<file path="config.mk">
export PLATFORM = asap7
export DESIGN_NAME = credit_fifo_lbdr_in
export DESIGN_NICKNAME = d
export VERILOG_FILES = /design/src/rtl/credit_fifo_lbdr_in.sv
export SDC_FILE = /design/constraint.sdc
export NUM_CORES = 1
export LEC_CHECK = 0
export ABC_AREA = 1
export CORE_MARGIN = 1
export CORE_UTILIZATION = 55
export CORNER = BC
export DETAILED_ROUTE_END_ITERATION = 16
export DONT_BUFFER_PORTS = 1
export PLACE_DENSITY = 0.72
export SLEW_MARGIN = 0
export SYNTH_ARGS = -nofsm -noshare
export SYNTH_HDL_FRONTEND = slang
export SYNTH_SLANG_ARGS = --single-unit
</file>
<file path="constraint.sdc">
# times in ps, capacitances in fF
create_clock -name clk -period 470 [get_ports clk]
set_input_delay 23.5 -clock clk [delete_from_list [all_inputs] [get_ports clk]]
set_output_delay 23.5 -clock clk [all_outputs]
set_load 10 [all_outputs]
</file>
<file path="src/rtl/credit_fifo_lbdr_in.sv">
// Credit-based FWFT input buffer feeding LBDR routing and its parity checker.
// Define FIFO_ERR_FLAG_EN to add sticky overflow_err/underflow_err outputs.
module credit_fifo_lbdr_in #(
  parameter int DATA_WIDTH = 32,
  parameter int DEPTH      = 4,
  parameter int PTR_WIDTH  = 2
) (
  input  logic                  clk,
  input  logic                  reset,
  input  logic [DATA_WIDTH-1:0] RX,
  input  logic                  valid_in,
  input  logic                  read_en_N,
  input  logic                  read_en_E,
  input  logic                  read_en_W,
  input  logic                  read_en_S,
  input  logic                  read_en_L,
  output logic [DATA_WIDTH-1:0] Data_out,
  output logic                  empty_out,
  output logic                  full_out,
  output logic                  credit_out
`ifdef FIFO_ERR_FLAG_EN
  ,
  output logic                  overflow_err,
  output logic                  underflow_err
`endif
);

  logic [DATA_WIDTH-1:0] mem [DEPTH];
  logic [PTR_WIDTH:0]    wr_ptr;
  logic [PTR_WIDTH:0]    rd_ptr;
  logic                  grant;
  logic                  rd;
  logic                  wr;

  // Extra wrap bit distinguishes full from empty when indices match.
  assign empty_out = (wr_ptr == rd_ptr);
  assign full_out  = (wr_ptr[PTR_WIDTH-1:0] == rd_ptr[PTR_WIDTH-1:0]) &&
                     (wr_ptr[PTR_WIDTH] != rd_ptr[PTR_WIDTH]);

  assign grant = read_en_N | read_en_E | read_en_W | read_en_S | read_en_L;
  assign rd    = grant & ~empty_out;
  assign wr    = valid_in & ~full_out;

  assign Data_out = mem[rd_ptr[PTR_WIDTH-1:0]];

  always_ff @(posedge clk or posedge reset) begin
    if (reset) begin
      wr_ptr     <= '0;
      rd_ptr     <= '0;
      credit_out <= 1'b0;
      for (int i = 0; i < DEPTH; i++) begin
        mem[i] <= '0;
      end
    end else begin
      credit_out <= rd;
      if (wr) begin
        mem[wr_ptr[PTR_WIDTH-1:0]] <= RX;
        wr_ptr <= wr_ptr + (PTR_WIDTH+1)'(1);
      end
      if (rd) begin
        rd_ptr <= rd_ptr + (PTR_WIDTH+1)'(1);
      end
    end
  end

`ifdef FIFO_ERR_FLAG_EN
  always_ff @(posedge clk or posedge reset) begin
    if (reset) begin
      overflow_err  <= 1'b0;
      underflow_err <= 1'b0;
    end else begin
      if (valid_in && full_out) begin
        overflow_err <= 1'b1;
      end
      if (grant && empty_out) begin
        underflow_err <= 1'b1;
      end
    end
  end
`endif

endmodule

</file>
<file path="asap7_excerpts/config.mk">
# From asap7/config.mk (excerpt)
# The design's config.mk overrides what is set with ?=.
export DONT_USE_CELLS          = *x1p*_ASAP7* *xp*_ASAP7*
export DONT_USE_CELLS          += SDF* ICG*
export IO_PLACER_H             ?= M4
export IO_PLACER_V             ?= M5
export MIN_ROUTING_LAYER       ?= M2
export MIN_CLK_ROUTING_LAYER   ?= M4
export MAX_ROUTING_LAYER       ?= M7
</file>
<file path="asap7_excerpts/tech.lef">
# From asap7/lef/asap7_tech_1x_201209.lef (excerpt)
LAYER M1
  TYPE ROUTING ;
  DIRECTION VERTICAL ;
  PITCH 0.036 ;
  WIDTH 0.018 ;
END M1
LAYER M2
  TYPE ROUTING ;
  DIRECTION HORIZONTAL ;
  WIDTH 0.018 ;
  PITCH 0.045 0.036 ;
END M2
LAYER M3
  TYPE ROUTING ;
  DIRECTION VERTICAL ;
  PITCH 0.036 ;
  WIDTH 0.018 ;
END M3
LAYER M4
  TYPE ROUTING ;
  DIRECTION HORIZONTAL ;
  PITCH 0.048 ;
  WIDTH 0.024 ;
END M4
LAYER M5
  TYPE ROUTING ;
  DIRECTION VERTICAL ;
  PITCH 0.048 ;
  WIDTH 0.024 ;
END M5
LAYER M6
  TYPE ROUTING ;
  DIRECTION HORIZONTAL ;
  PITCH 0.064 ;
  WIDTH 0.032 ;
END M6
LAYER M7
  TYPE ROUTING ;
  DIRECTION VERTICAL ;
  PITCH 0.064 ;
  WIDTH 0.032 ;
  TYPE ROUTING ;
  DIRECTION VERTICAL ;
END M7
# From asap7/lef/asap7sc7p5t_28_R_1x_220121a.lef (excerpt)
SITE asap7sc7p5t
  CLASS CORE ;
  SIZE 0.054 BY 0.270 ;
END asap7sc7p5t
</file>
<file path="asap7_excerpts/setRC.tcl">
# From asap7/setRC.tcl (excerpt)
# Resistance in kohm and capacitance in fF, per um of wire. Final timing uses extracted values instead.
set_layer_rc -layer M2 -resistance 4.62311E-02 -capacitance 1.84542E-01
set_layer_rc -layer M3 -resistance 3.63251E-02 -capacitance 1.53955E-01
set_layer_rc -layer M4 -resistance 2.03083E-02 -capacitance 1.89434E-01
set_layer_rc -layer M5 -resistance 1.93005E-02 -capacitance 1.71593E-01
set_layer_rc -layer M6 -resistance 1.18619E-02 -capacitance 1.76146E-01
set_layer_rc -layer M7 -resistance 1.25311E-02 -capacitance 1.47030E-01
set_wire_rc -signal -resistance 3.23151E-02 -capacitance 1.73323E-01
set_wire_rc -clock -resistance 5.13971E-02 -capacitance 1.44549E-01
</file>
<file path="asap7_excerpts/cells.lib">
/* Excerpt of the cell library that the flow read, with its values unchanged. Cells: for some kinds
   of gate, the type with the most instances after synthesis (run 1). Some cells of the worst setup
   path after synthesis (run 1) are included. Delay tables are given for some arcs of that path, cut
   to the rows and columns near its slews and loads. Units and nominal conditions, the same in each
   file, are given once. Everything else is left out. */
/* asap7/lib/NLDM/asap7sc7p5t_INVBUF_RVT_FF_nldm_220122.lib.gz */
library (asap7sc7p5t_INVBUF_RVT_FF_nldm_211120) {
  delay_model : table_lookup;
  capacitive_load_unit (1,ff);
  leakage_power_unit : "1pW";
  time_unit : "1ps";
  voltage_unit : "1V";
  input_threshold_pct_fall : 50;
  input_threshold_pct_rise : 50;
  nom_temperature : 0;
  nom_voltage : 0.77;
  output_threshold_pct_fall : 50;
  output_threshold_pct_rise : 50;
  slew_lower_threshold_pct_fall : 10;
  slew_lower_threshold_pct_rise : 10;
  slew_upper_threshold_pct_fall : 90;
  slew_upper_threshold_pct_rise : 90;
  operating_conditions (PVT_0P77V_0C) {
    process : 1;
    temperature : 0;
    voltage : 0.77;
  }
  lu_table_template (delay_template_7x7_x1) {
    variable_1 : input_net_transition;
    variable_2 : total_output_net_capacitance;
  }
  cell (BUFx3_ASAP7_75t_R) {
    area : 0.08748;
    pin (Y) {
      direction : output;
      function : "A";
      timing () {
        related_pin : "A";
        timing_sense : positive_unate;
        timing_type : combinational;
        cell_rise (delay_template_7x7_x1) {
          index_1 ("10, 20, 40");
          index_2 ("2.88, 5.76, 11.52, 23.04");
          values ( \
            "14.7776, 17.6644, 22.9715, 33.2555", \
            "17.495, 20.3944, 25.6585, 35.9459", \
            "21.1285, 24.0605, 29.4169, 39.6587" \
          );
        }
      }
    }
    pin (A) {
      direction : input;
      capacitance : 0.693513;
    }
  }
  cell (INVx1_ASAP7_75t_R) {
    area : 0.04374;
    leakage_power () {
      value : 32.6162;
    }
    pin (Y) {
      direction : output;
      function : "!A";
    }
    pin (A) {
      direction : input;
      capacitance : 0.683716;
    }
  }
}
/* asap7/lib/NLDM/asap7sc7p5t_OA_RVT_FF_nldm_211120.lib.gz */
library (asap7sc7p5t_OA_RVT_FF_nldm_211120) {
  cell (OAI21x1_ASAP7_75t_R) {
    area : 0.11664;
    leakage_power () {
      value : 91.5746;
    }
    pin (Y) {
      direction : output;
      function : "(!A1 * !A2) + (!B)";
    }
    pin (A1) {
      direction : input;
      capacitance : 1.23921;
    }
    pin (A2) {
      direction : input;
      capacitance : 1.07892;
    }
    pin (B) {
      direction : input;
      capacitance : 1.37889;
    }
  }
}
/* asap7/lib/NLDM/asap7sc7p5t_SIMPLE_RVT_FF_nldm_211120.lib.gz */
library (asap7sc7p5t_SIMPLE_RVT_FF_nldm_250407) {
  lu_table_template (delay_template_7x7) {
    variable_1 : input_net_transition;
    variable_2 : total_output_net_capacitance;
  }
  cell (NAND2x1_ASAP7_75t_R) {
    area : 0.08748;
    cell_leakage_power : 73.0228;
    leakage_power () {
      value : 73.0228;
    }
    pin (Y) {
      direction : output;
      function : "(!A) + (!B)";
    }
    pin (A) {
      direction : input;
      capacitance : 1.07898;
    }
    pin (B) {
      direction : input;
      capacitance : 1.08055;
    }
  }
  cell (NAND2x2_ASAP7_75t_R) {
    area : 0.1458;
    pin (Y) {
      direction : output;
      function : "(!A) + (!B)";
      timing () {
        related_pin : "A";
        timing_sense : negative_unate;
        timing_type : combinational;
        cell_rise (delay_template_7x7) {
          index_1 ("5, 10, 20");
          index_2 ("1.44, 2.88, 5.76");
          values ( \
            "7.70223, 9.71987, 13.6363", \
            "9.34862, 11.3785, 15.3199", \
            "12.2252, 14.6549, 18.7669" \
          );
        }
      }
    }
    pin (A) {
      direction : input;
      capacitance : 2.09909;
    }
    pin (B) {
      direction : input;
      capacitance : 2.22176;
    }
  }
  cell (NOR2x1_ASAP7_75t_R) {
    area : 0.08748;
    pin (Y) {
      direction : output;
      function : "(!A * !B)";
      timing () {
        related_pin : "B";
        timing_sense : negative_unate;
        timing_type : combinational;
        cell_fall (delay_template_7x7) {
          index_1 ("10, 20");
          index_2 ("11.52, 23.04");
          values ( \
            "32.7821, 59.4597", \
            "35.9617, 62.696" \
          );
        }
      }
    }
    pin (A) {
      direction : input;
      capacitance : 1.08944;
    }
    pin (B) {
      direction : input;
      capacitance : 1.10419;
    }
  }
  cell (XOR2x2_ASAP7_75t_R) {
    area : 0.16038;
    pin (Y) {
      direction : output;
      function : "(A * !B) + (!A * B)";
      timing () {
        related_pin : "A";
        timing_sense : non_unate;
        timing_type : combinational;
        cell_rise (delay_template_7x7) {
          index_1 ("20, 40, 80");
          index_2 ("1.44, 2.88, 5.76");
          values ( \
            "27.5547, 30.1879, 34.6614", \
            "31.3886, 34.001, 38.463", \
            "37.0121, 39.6316, 44.0942" \
          );
        }
      }
    }
    pin (A) {
      direction : input;
      capacitance : 0.995826;
    }
    pin (B) {
      direction : input;
      capacitance : 1.08174;
    }
  }
}
/* asap7/lib/NLDM/asap7sc7p5t_SEQ_RVT_FF_nldm_220123.lib */
library (asap7sc7p5t_SEQ_RVT_FF_nldm_220123) {
  lu_table_template (delay_template_7x7) {
    variable_1 : input_net_transition;
    variable_2 : total_output_net_capacitance;
  }
  cell (DFFASRHQNx1_ASAP7_75t_R) {
    area : 0.37908;
    leakage_power () {
      value : 190.671;
    }
    pin (QN) {
      direction : output;
      function : "IQN";
      timing () {
        related_pin : "CLK";
        timing_sense : non_unate;
        timing_type : rising_edge;
        cell_rise (delay_template_7x7) {
          index_1 ("5, 10");
          index_2 ("0.72, 1.44");
          values ( \
            "36.9439, 40.4758", \
            "38.459, 42.001" \
          );
        }
      }
    }
    pin (CLK) {
      direction : input;
      capacitance : 0.503152;
    }
    pin (D) {
      direction : input;
      capacitance : 0.623429;
    }
    pin (RESETN) {
      direction : input;
      capacitance : 0.802909;
    }
    pin (SETN) {
      direction : input;
      capacitance : 1.16446;
    }
    ff (IQN,IQNN) {
      clear : "!SETN";
      clocked_on : "CLK";
      next_state : "!D";
      preset : "!RESETN";
    }
  }
}
</file>
Yosys cells after proc, flatten, opt, wreduce, memory -nomap -nowiden. Index checks and enable logic that the tools add are counted.

Register bits after elaboration: 135. Word-level logic and storage cells: 33.

$add $sub $neg: 2. Order comparisons: 3. Eq/ne operators: 3. Mux-type cells: 6. Bitwise gates (word level): 10. Reduce and logical (&&, ||, !) cells: 2.

Operators with widths (number): bitwise mux 128 bit (1); two-way mux 32 bit (3); binary-select mux 32 bit (select 2 bit) (1); demux 32 bit (select 2 bit) (1); adder 3 x 1 -> 3 bit (second input constant) (2); >= comparator 3 bit (second input constant) (2); NOT 2 -> 3 bit (2); OR 1 bit (4); == test 3 bit (1); < comparator 3 x 1 -> 1 bit (second input constant) (1); bitwise AND 1 bit (2); == test 2 bit (1); logical AND 1 bit (2); NOT 1 bit (2); != test 1 bit (1).

Longest topological paths before layout. Gate-level depths: netlist (run 1).

Word-level depth: 6. Gate-level depth with buffers: 8. Gate-level depth less buffers: 6.

Least setup slack after synthesis (run 1). No wires, ideal clock.

Path kind: reg2reg. Start: reg rd_ptr[1]. End: reg rd_ptr[0]. Arrival: 187.6 ps. Data required time: 455.3 ps. Path slack: 267.7 ps. Stages on the path, launching flop included: 7. Path buffers: 1. Period minus slack after synthesis: 202.3 ps. Cell sequence: DFFASRHQNx1 > BUFx3 > XNOR2x2 > NAND2x2 > NOR2x1 > NOR2x2 > XOR2x2.

Word-level cells in the longest chain between the ends: 3.

Ends and longest elaborated chain: from (decl) (RTL line 30) `logic [PTR_WIDTH:0] rd_ptr;`; from (signal assigned) (RTL line 61) `rd_ptr <= rd_ptr + (PTR_WIDTH+1)'(1);`; == test 3 bit (RTL line 36) `assign empty_out = (wr_ptr == rd_ptr);`; net empty_out (RTL line 18) `output logic empty_out,`; NOT 1 bit (RTL line 41) `assign rd = grant & ~empty_out;`; bitwise AND 1 bit (RTL line 41); net rd (RTL line 32) `logic rd;`.

The timed path passes the listed nets, and every way through them passes these cells. A chain may end at the register's enable or synchronous reset.

Worst setup path after layout (run 1).
Start: reg rd_ptr[0]. End: out Data_out[17].

Word-level cells in the longest chain between the ends: 4.

Ends and longest elaborated chain: NOT 2 -> 3 bit (not written as such) (RTL line 44) `assign Data_out = mem[rd_ptr[PTR_WIDTH-1:0]];`; binary-select mux 32 bit (select 2 bit) (RTL line 44); two-way mux 32 bit (not written as such) (2 in series) (RTL line 44); to (decl) (RTL line 17) `output logic [DATA_WIDTH-1:0] Data_out,`.

Every way passes these cells. The select of a mux whose other input is x is not followed.

The excerpt's cells in the synthesized netlist (run 1).
Instances and area: NAND2x1 (number 166, area of all instances 14.522 um2); INVx1 (number 142, area of all instances 6.211 um2); DFFASRHQNx1 (number 135, area of all instances 51.176 um2); OAI21x1 (number 133, area of all instances 15.513 um2); BUFx3 (number 16, area of all instances 1.400 um2); NOR2x1 (number 10, area of all instances 0.875 um2); XOR2x2 (number 5, area of all instances 0.802 um2); NAND2x2 (number 1, area of all instances 0.146 um2); types not in the excerpt (10) (number 359, area of all instances 39.818 um2); total (number 967, area of all instances 130.462 um2).

Worst setup path after synthesis (run 1), arc by arc. No wires, ideal clock.

Path kind: reg2reg. Clock arrival at the launching flip-flop: 0.0 ps.

Arc by arc: DFFASRHQNx1 (timing arc CLK -> QN, edges rise -> rise, input transition 0.0 ps, fanout 1, load capacitance 0.69 fF, cell delay 35.3 ps); BUFx3 (timing arc A -> Y, edges rise -> rise, input transition 13.3 ps, fanout 10, load capacitance 8.63 fF, cell delay 21.2 ps); XNOR2x2 (timing arc A -> Y, edges rise -> fall, input transition 20.3 ps, fanout 1, load capacitance 2.04 fF, cell delay 29.4 ps); NAND2x2 (timing arc A -> Y, edges fall -> rise, input transition 10.1 ps, fanout 3, load capacitance 3.29 fF, cell delay 12.0 ps); NOR2x1 (timing arc B -> Y, edges rise -> fall, input transition 15.4 ps, fanout 4, load capacitance 14.38 fF, cell delay 41.1 ps); NOR2x2 (timing arc B -> Y, edges fall -> rise, input transition 75.0 ps, fanout 4, load capacitance 3.70 fF, cell delay 21.1 ps); XOR2x2 (timing arc A -> Y, edges rise -> rise, input transition 28.0 ps, fanout 1, load capacitance 0.62 fF, cell delay 27.6 ps).

Arrival: 187.7 ps. Data required time: 455.3 ps. Path slack: 267.7 ps.

==> results.py, run 1 <==
metrics = {
    "die": {
        "initial_utilization_pct": 56.3,
        "floorplan.die_area_um2": 303,
        "io_pins": 75,
        "die_h_um": 17.4,
        "core_um2": 232,
        "rows": 56,
        "fp.dieW_um": 17.4,
    },
    "power": {
        "pwr_density_cell_nw_per_um2": 22600,
        "power_leakage_nw": 72.7,
        "irDropWorstVdd_uv": 9380,
    },
    "critical_path": {
        "startpoint_types": "flip-flop",
        "critical_path_peak_fanout": 46,
        "worst_path_max_delay_cell": "DFFASRHQNx1",
        "setup.worst_path.class": "reg -> out",
        "critical-path-top-cell-by-count": "AO21x1",
        "kind_of_end_point_of_the_critical_path": "output port",
        "regToRegStartpoint": "rd_ptr[1]",
        "cp.required_ps": 447,
        "crit_path_cell_trace": "INVx2, BUFx3, AO21x1, AO21x1, NAND2x1",
        "cpLargestDelayFamily": "flip-flops",
        "startpoint": "rd_ptr[0]",
        "timing.critical_path.slowest_cell_delay_ps": 68,
        "timing.critical_path.buf_inv": 2,
        "critPathArrivalTime_ps": 274,
    },
    "layout": {
        "layout-drive-gt1-share_pct": 19.4,
        "final_core_util_pct": 65.4,
        "num_antenna_cells": 0,
        "final_net_count": 1242,
        "flow.area_growth_from_synthesis_pct": 16.2,
    },
    "sta": {
        "final-hold-violation-count": 0,
        "max-slew-margin-rel_pct": 37.8,
        "max_freq_ghz": 3.36,
        "total_setup_violations_reported_at_the_end_of_the_flow": 0,
        "finalMaxSlewViolations": 0,
        "clock-skew-final_ps": 3.39,
        "worst_slew_pin_slew_ps": 199,
        "final_min_period_over_clock_period_pct": 63.3,
        "grt_setup_unrepaired": "no",
        "final_period_minus_worst_setup_slack_ps": 298,
        "totalNegativeSetupSlack_ps": 0,
    },
    "clocking": {
        "cts_hold_buf": 170,
        "cts_tree": "built",
        "cts.path.max_buffers": 2,
        "cts_clk_pin_slew_worst_paths_ps": 12,
        "cts-root-buf": "BUFx4",
        "number_of_levels_in_the_clock_h_tree": 4,
        "post-cts-setup-buffers": 0,
        "clkLatencyLatePin_ps": 62,
        "cts.sink_count": 135,
        "number_of_gates_resized_after_cts": 0,
        "cts_buffers": 17,
    },
    "yosys": {
        "netlist_instances": 967,
        "synthArstFlopShare_pct": 100,
        "synth-seq-area-share_pct": 39.2,
        "synth.ff_latch_count": 135,
        "yosys.cell_types.count": 18,
        "ys_warnings": 1,
        "post_synth_instance_area_um2": 130,
        "postSynth.topFlopCell": "DFFASRHQNx1",
        "synth.avg_cell_area_um2": 0.135,
    },
    "routing": {
        "drtPass1Iterations": 3,
        "drc_errors": 0,
        "detailedRoute.firstIterationViolations": 183,
        "average_wire_per_cell_in_the_routed_design_um": 2.00,
        "drt-total-wl_mm": 2.65,
        "dr_total_vias": 8899,
        "final_antenna_net_count": 0,
        "drt-vias-per-instance": 6.71,
    },
    "place": {
        "dp_hpwl_mm": 1.51,
        "routabilityCongestion": 0.530,
        "port_buffers": 0,
    },
    "status": {
        "outcome": "finished, final reports clean",
    },
    "global_routing": {
        "grt_usage_pct": 11.0,
        "grt_max_degree": 79,
        "first_global_vias": 8564,
        "grt_first_pass_wirelength_mm": 4.27,
        "grt_remaining_overflow": 0,
    },
    "min_path": {
        "worst_hold_path_type": "in -> async",
    },
    "flow_run": {
        "maxCapViolCount": 0,
    },
}
## worst register-to-register path, stage delays in order (launching register included)
cell	delay (ps)
DFFASRHQNx1	42
BUFx3	44
XOR2x1	28
NOR2x1	13
AOI21x1	15
BUFx6f	51
NAND3x1	47
BUFx2	20
NAND2x1	7
BUFx2	14
## cell families after synthesis
| logic type | share of synthesized area [%] |
|---|---|
| xor gates and xnor gates | 1.25 |
| buffers and inverters | 11.0 |
| other | 0.0335 |
| and+or+nand+nor | 27.9 |
| AOI/OAI and AO/OA | 20.6 |
| DFF | 39.2 |
## sequential cells by signal, indices dropped and copies added (netlist names)
signal	count
rd_ptr	3
credit_out	1
mem	128
wr_ptr	3
## worst paths after layout
check	end	slack [ps]	cells after the start
max	Data_out[17]	172	5
min	mem[38]	3	5
max reg2reg	mem[59]	174	9
min reg2reg	wr_ptr[2]	46	1
max in group asynchronous	mem[83]	381	5
min in group clk	mem[54]	8	5
## cell usage after synthesis, types with 2 or more instances
master,count,area share [%]
BUFx3,16,1.1
DFFASRHQNx1,135,39
BUFx2,93,5.2
XOR2x2,5,0.61
NAND3x1,128,16
AO21x1,128,8.6
NOR2x1,10,0.67
XNOR2x2,3,0.37
XOR2x1,2,0.27
OAI21x1,133,12
INVx1,142,4.8
NAND2x1,166,11
## through the flow
stage	worst slack (ps)	area, um^2	std cells	total power, W	hold slack (ps)
2_1_floorplan	195	136	1101	0.00273	43.4
3_3_place_gp	210	133	1124	0.00283	27.8
3_5_place_dp	206	134	1125	0.00285	28.1
4_1_cts	170	152	1327	0.00343	3.54
5_1_grt	159	152	1327	0.00354	5.50
6_report	172	152	1327	0.00342	2.90
## routing by layer
| layer | share of wire, % | routed length (um) | global-route usage (%) | up-vias |
|---|---|---|---|---|
| M1 | - | - | - | 3383 |
| M2 | 34 | 908 | 24.0 | 4966 |
| M3 | 53 | 1420 | 24.4 | 484 |
| M4 | 10 | 271 | 2.52 | 66 |
| M5 | 2.0 | 52 | 2.34 | 0 |
| M6 | 0 | 0 | 0 | 0 |
| M7 | 0 | 0 | 0 | - |
## report_power, final
part / internal (W) / switching (W) / leakage, nW
Sequential: 0.000710 / 0.000124 / 15.3
Clock: 0.000296 / 0.000187 / 5.08
Combinational: 0.000653 / 0.00145 / 52.3
Total: 0.00166 / 0.00176 / 72.7
## cell usage in the layout, fill, tap and decap left out, types with 4 or more instances in the layout
master | Yosys | final
XOR2x2 | 5 | 5
INVx1 | 142 | 140
NOR2x1 | 10 | 10
BUFx6f | 0 | 4
NAND3x1 | 128 | 128
AO21x1 | 128 | 128
BUFx12 | 0 | 4
NAND2x1 | 166 | 166
OAI21x1 | 133 | 133
BUFx2 | 93 | 170
TIEHIx1 | 1 | 135
BUFx10 | 0 | 16
INVx4 | 0 | 5
BUFx3 | 16 | 16
DFFASRHQNx1 | 135 | 135
## cell type report
class	instances	area, um^2
clock buffers	24	4.83
multi-input cells	580	64.9
well taps	112	3.27
repair buffers	191	14.7
tie cells	135	5.90
flip-flops and latches	135	51.2
fillers	1269	80.2
inverters	142	6.25
clock inverters	8	0.685
(Power assumes the default switching activity.)
==> run 2: changes to the inputs <==
Clock period 470 ps to 297 ps, I/O delays scaled along.
==> results.py, run 2 (synthesis results as in run 1) <==
metrics = {
    "global_routing": {
        "grt_max_degree": 68,
        "grt_usage_pct": 11.4,
        "first_global_vias": 9019,
        "grt_first_pass_wirelength_mm": 4.44,
        "grt_remaining_overflow": 0,
    },
    "place": {
        "port_buffers": 0,
        "dp_hpwl_mm": 1.59,
        "routabilityCongestion": 0.565,
        "placed_cell_area_um2": 141,
    },
    "die": {
        "rows": 56,
        "core_um2": 232,
        "io_pins": 75,
        "fp.dieW_um": 17.4,
        "initial_utilization_pct": 56.3,
        "die_h_um": 17.4,
        "floorplan.die_area_um2": 303,
    },
    "routing": {
        "detailedRoute.firstIterationViolations": 97,
        "dr_total_vias": 9469,
        "final_antenna_net_count": 0,
        "drtPass1Iterations": 3,
        "drt-vias-per-instance": 6.67,
        "average_wire_per_cell_in_the_routed_design_um": 1.94,
        "drc_errors": 0,
        "drt-total-wl_mm": 2.76,
    },
    "min_path": {
        "worst_hold_path_type": "in -> reg",
        "holdCritStartpoint": "valid_in",
        "min_path_cells": 4,
        "hold_crit_endpoint": "wr_ptr[2]",
    },
    "power": {
        "power_leakage_nw": 81.5,
        "pwr_density_cell_nw_per_um2": 37100,
        "irDropWorstVdd_uv": 13700,
        "fin_total_pwr_w": 0.00599,
    },
    "clocking": {
        "cts.path.max_buffers": 2,
        "clkLatencyLatePin_ps": 62,
        "cts_tree": "built",
        "cts_clk_pin_slew_worst_paths_ps": 11,
        "number_of_levels_in_the_clock_h_tree": 4,
        "post-cts-setup-buffers": 0,
        "cts-root-buf": "BUFx4",
        "cts_buffers": 17,
        "cts.sink_count": 135,
    },
    "critical_path": {
        "regToRegStartpoint": "rd_ptr[0]",
        "critPathArrivalTime_ps": 274,
        "worstRegToRegCells": 9,
        "startpoint_types": "flip-flop",
        "reg2reg_setup_slack_ps": 40,
        "critical_path_peak_fanout": 46,
        "setup.worst_path.class": "reg -> out",
        "kind_of_end_point_of_the_critical_path": "output port",
        "end_of_the_worst_register_to_register_path": "mem[71]",
        "cp.required_ps": 282,
    },
    "sta": {
        "totalNegativeSetupSlack_ps": 0,
        "finalMaxSlewViolations": 0,
        "final_min_period_over_clock_period_pct": 97.2,
        "grt_setup_unrepaired": "no",
        "total_setup_violations_reported_at_the_end_of_the_flow": 0,
        "max_freq_ghz": 3.46,
        "clock-skew-final_ps": 3.63,
        "max-slew-margin-rel_pct": 28.2,
        "worst_slew_pin_slew_ps": 230,
        "final-hold-violation-count": 0,
        "final_period_minus_worst_setup_slack_ps": 289,
    },
    "layout": {
        "most_frequent_standard_cell_in_the_layout_excluding_fill_and_tap_cells": "BUFx2",
        "regArea_um2": 51.2,
        "footprint_of_the_multi_input_gates_um2": 64.9,
        "commonest_cells_after_routing_fill_and_taps_aside": "BUFx2, NAND2x1, INVx1, DFFASRHQNx1, TIEHIx1",
        "largest_regs": "mem: 128 flops, rd_ptr: 3 flops, wr_ptr: 3 flops",
        "top_register": "mem",
        "design_area_um2": 162,
        "final.fill_count": 1234,
        "layout-drive-gt1-share_pct": 25.1,
        "flip_flop_count_of_the_largest_register_after_layout": 128,
        "num_antenna_cells": 0,
        "final_net_count": 1334,
        "flow.area_growth_from_synthesis_pct": 23.9,
    },
    "status": {
        "outcome": "finished, final reports clean",
    },
    "flow_run": {
        "maxCapViolCount": 0,
    },
}
[run 2: cell types whose count changed in the layout (fill, tap and decap cells not counted)]
cell / before / now
BUFx8: 3 / 4
BUFx16f: 1 / 0
BUFx3: 16 / 22
INVx5: 1 / 0
BUFx2: 170 / 217
BUFx6f: 4 / 46
INVx4: 5 / 2
BUFx24: 0 / 1
[run 2: layout make-up]
cell class                 count  share of cell area [%]
timing repair buffer         283                    15.3
multi-input combinational    580                    40.1
tie                          135                    3.65
tap                          112                    2.02
clock inverter                 4                   0.198
inverter                     142                    3.87
clock buffer                  28                    3.23
sequential                   135                    31.7
[run 2: what timing repair did]
action                    in CTS  in global routing
hold endpoints to repair     200                  8
hold buffers                 209                  5
gates resized for setup        0                  0
[run 2: how the worst max path moves through the flow]
| stage | from | end | slack [ps] | depth (start not counted) |
|---|---|---|---|---|
| 2_1_floorplan | reset | credit_out | 30 | 1 |
| 3_3_place_gp | wr_ptr[0] | mem[109] | 74 | 7 |
| 3_5_place_dp | wr_ptr[0] | mem[110] | 70 | 7 |
| 4_1_cts | rd_ptr[0] | Data_out[30] | 9 | 6 |
| 5_1_grt | rd_ptr[0] | Data_out[30] | 0.3 | 6 |
| 6_report | rd_ptr[0] | Data_out[30] | 8 | 6 |
[run 2: power breakdown]
group | internal [W] | switching [W] | leakage [nW]
Combinational | 0.00148 | 0.00243 | 61.1
Sequential | 0.00112 | 0.000195 | 15.3
Clock | 0.000487 | 0.000278 | 5.09
[run 2: layer usage]
layer,GRT usage [%],vias to the layer above,wire [um]
M3,24.9,610,1490
M6,0,0,0
M2,25.6,5232,911
M5,2.46,0,57
M7,0,-,0
M4,2.17,60,302
M1,-,3567,-
[run 2: per-stage QoR]
step	std cells	util, %	hold slack [ps]	setup WS, ps
global placement	1173	60.6	19.1	73.5
global route	1419	69.7	0.0993	0.322
floorplan	1101	-	38.4	30.4
CTS	1414	69.6	0.0261	8.59
finish	1419	69.7	2.24	8.22
detailed placement	1173	60.6	19.4	70.1
[run 2: worst max-delay path, stage by stage, from the launching register on]
cell and delay, ps:
DFFASRHQNx1 50, BUFx3 28, BUFx3 43, AO21x1 27, AO21x1 17, NAND2x1 14, BUFx6f 19
==> run 3: changes to the inputs <==
Settings changed: PLACE_DENSITY 0.72 to 0.75.
Clock period 297 ps to 250 ps, I/O delays scaled along.
==> results.py, run 3 (synthesis results as in run 1) <==
metrics = {
    "layout": {
        "flow.area_growth_from_synthesis_pct": 27.0,
        "final_core_util_pct": 71.5,
        "largest_regs": "mem: 128 flops, rd_ptr: 3 flops, wr_ptr: 3 flops",
        "layout-drive-gt1-share_pct": 27.9,
        "final_cells": 1454,
        "final.fill_count": 1129,
        "top_register": "mem",
        "final_net_count": 1370,
        "most_frequent_standard_cell_in_the_layout_excluding_fill_and_tap_cells": "BUFx2",
        "num_antenna_cells": 0,
        "flip_flop_count_of_the_largest_register_after_layout": 128,
        "commonest_cells_after_routing_fill_and_taps_aside": "BUFx2, NAND2x1, INVx1, DFFASRHQNx1, TIEHIx1",
    },
    "global_routing": {
        "first_global_vias": 9086,
        "grt_usage_pct": 11.7,
        "grt_first_pass_wirelength_mm": 4.55,
        "grt_max_degree": 73,
        "grt_remaining_overflow": 0,
    },
    "critical_path": {
        "cpLargestDelayFamily": "buffers and inverters",
        "critPathArrivalTime_ps": 338,
        "kind_of_end_point_of_the_critical_path": "flip-flop",
        "critical_path_peak_fanout": 72,
        "crit_path_cell_trace": "BUFx3, XOR2x1, NOR2x1, AOI21x1, BUFx24, NAND3x2, BUFx2, NAND2x1, BUFx2",
        "cp.required_ps": 307,
        "timing.critical_path.slowest_cell_delay_ps": 48,
        "timing.critical_path.buf_inv": 4,
        "worstRegToRegCells": 9,
        "critical-path-top-cell-by-count": "BUFx2",
        "setup.worst_path.class": "reg -> reg",
        "startpoint_types": "flip-flop",
        "worst_path_max_delay_cell": "DFFASRHQNx1",
        "regToRegStartpoint": "rd_ptr[1]",
        "critical_path_cell_count": 9,
        "startpoint": "rd_ptr[1]",
    },
    "routing": {
        "drtPass1Iterations": 4,
        "m4WireLength_um": 344,
        "detailedRoute.firstIterationViolations": 192,
        "dr_total_vias": 9682,
        "wirelength_m2_um": 916,
        "drt-vias-per-instance": 6.66,
        "wl_m3_mm": 1.53,
        "drc_errors": 0,
        "drt-total-wl_mm": 2.85,
        "average_wire_per_cell_in_the_routed_design_um": 1.96,
        "final_antenna_net_count": 0,
    },
    "place": {
        "dp_hpwl_mm": 1.62,
        "port_buffers": 0,
        "number_of_cells_in_the_design_after_placement": 1176,
        "routabilityCongestion": 0.548,
    },
    "die": {
        "initial_utilization_pct": 56.3,
        "die_h_um": 17.4,
        "rows": 56,
        "floorplan.die_area_um2": 303,
        "io_pins": 75,
        "core_um2": 232,
        "fp.dieW_um": 17.4,
    },
    "power": {
        "power_leakage_nw": 85.6,
        "irDropWorstVdd_uv": 21000,
        "pwr_density_cell_nw_per_um2": 43500,
        "fin_total_pwr_w": 0.00721,
    },
    "clocking": {
        "cts.path.max_buffers": 2,
        "cts-root-buf": "BUFx4",
        "clkLatencyLatePin_ps": 63,
        "cts_buffers": 17,
        "cts.sink_count": 135,
        "cts_tree": "built",
        "cts_clk_pin_slew_worst_paths_ps": 12,
        "number_of_levels_in_the_clock_h_tree": 4,
    },
    "sta": {
        "finalMaxSlewViolations": 0,
        "clock-skew-final_ps": 4.29,
        "max-slew-margin-rel_pct": 37.8,
        "max_freq_ghz": 3.56,
        "worst_slew_pin_slew_ps": 199,
        "final_period_minus_worst_setup_slack_ps": 281,
        "layout_setup_ws_ps": -31.0,
        "final_min_period_over_clock_period_pct": 112,
        "totalNegativeSetupSlack_ps": -303,
        "total_setup_violations_reported_at_the_end_of_the_flow": 36,
        "final-hold-violation-count": 0,
    },
    "status": {
        "outcome": "finished with violations",
        "violated_checks": "setup timing",
    },
    "flow_run": {
        "maxCapViolCount": 0,
    },
    "min_path": {
        "worst_hold_path_type": "in -> async",
    },
}
-- run 3: changes by cell type in the layout (fill, tap and decap cells not counted), moves of 3 or more --
cell / previous run / this run
BUFx2: 217 / 241
BUFx6f: 46 / 49
INVx1: 140 / 136
INVx2: 1 / 4
INVx3: 3 / 8
INVx5: 0 / 3
NAND3x1: 128 / 124
NAND3x2: 0 / 4
NOR2x1: 10 / 7
NOR2x2: 1 / 4
-- run 3: layout make-up --
class | count | area [um^2] | area share [%]
tap | 112 | 3.27 | 1.97
sequential | 135 | 51.2 | 30.9
clock inverter | 10 | 0.831 | 0.501
multi-input combinational | 580 | 65.6 | 39.5
timing repair buffer | 319 | 28.5 | 17.2
inverter | 142 | 6.33 | 3.82
tie | 135 | 5.90 | 3.56
clock buffer | 21 | 4.18 | 2.52
-- run 3: through the flow --
stage / setup WS, ps / hold slack (ps) / cell area (um^2)
CTS: 1.28 / 3.51 / 164
finish: -31.0 / 7.69 / 166
floorplan: 47.7 / 36.0 / 136
detailed placement: 37.9 / 17.1 / 142
global route: -22.4 / 6.76 / 166
global placement: 39.9 / 16.7 / 142
-- run 3: power by group --
part	switching (W)	leakage, nW	internal (W)
registers	0.000226	15.3	0.00133
clock network	0.000357	4.57	0.000490
logic	0.00294	65.7	0.00186
total	0.00352	85.6	0.00369
-- run 3: layer usage --
| metal | up-vias | global-route usage, % | part of all wire (%) |
|---|---|---|---|
| M5 | 0 | 2.30 | 1.8 |
| M3 | 655 | 25.6 | 54 |
| M4 | 58 | 2.47 | 12 |
| M2 | 5334 | 26.2 | 32 |
| M6 | 0 | 0 | 0 |
| M7 | - | 0 | 0 |
| M1 | 3635 | - | - |
-- run 3: repair_timing --
action,CTS,global route
hold endpoints to repair,178,1
hold buffers,240,1
cloned,0,1
setup buffers,2,3
endpoints found under the setup margin,32,60
pin swaps,0,3
resized for setup,5,15
-- run 3: worst paths after layout --
check,to,slack (ps)
min in group clk,mem[111],8
max in group asynchronous,mem[29],179
worst max register to register,mem[6],-31
worst min register to register,wr_ptr[2],45
worst max-delay path,mem[6],-31
worst min-delay path,mem[40],8
-- run 3: worst register-to-register path, stage by stage (launching register included) --
cell	delay, ps
DFFASRHQNx1	48
BUFx3	22
XOR2x1	19
NOR2x1	11
AOI21x1	13
BUFx24	25
NAND3x2	100
BUFx2	19
NAND2x1	6
BUFx2	13
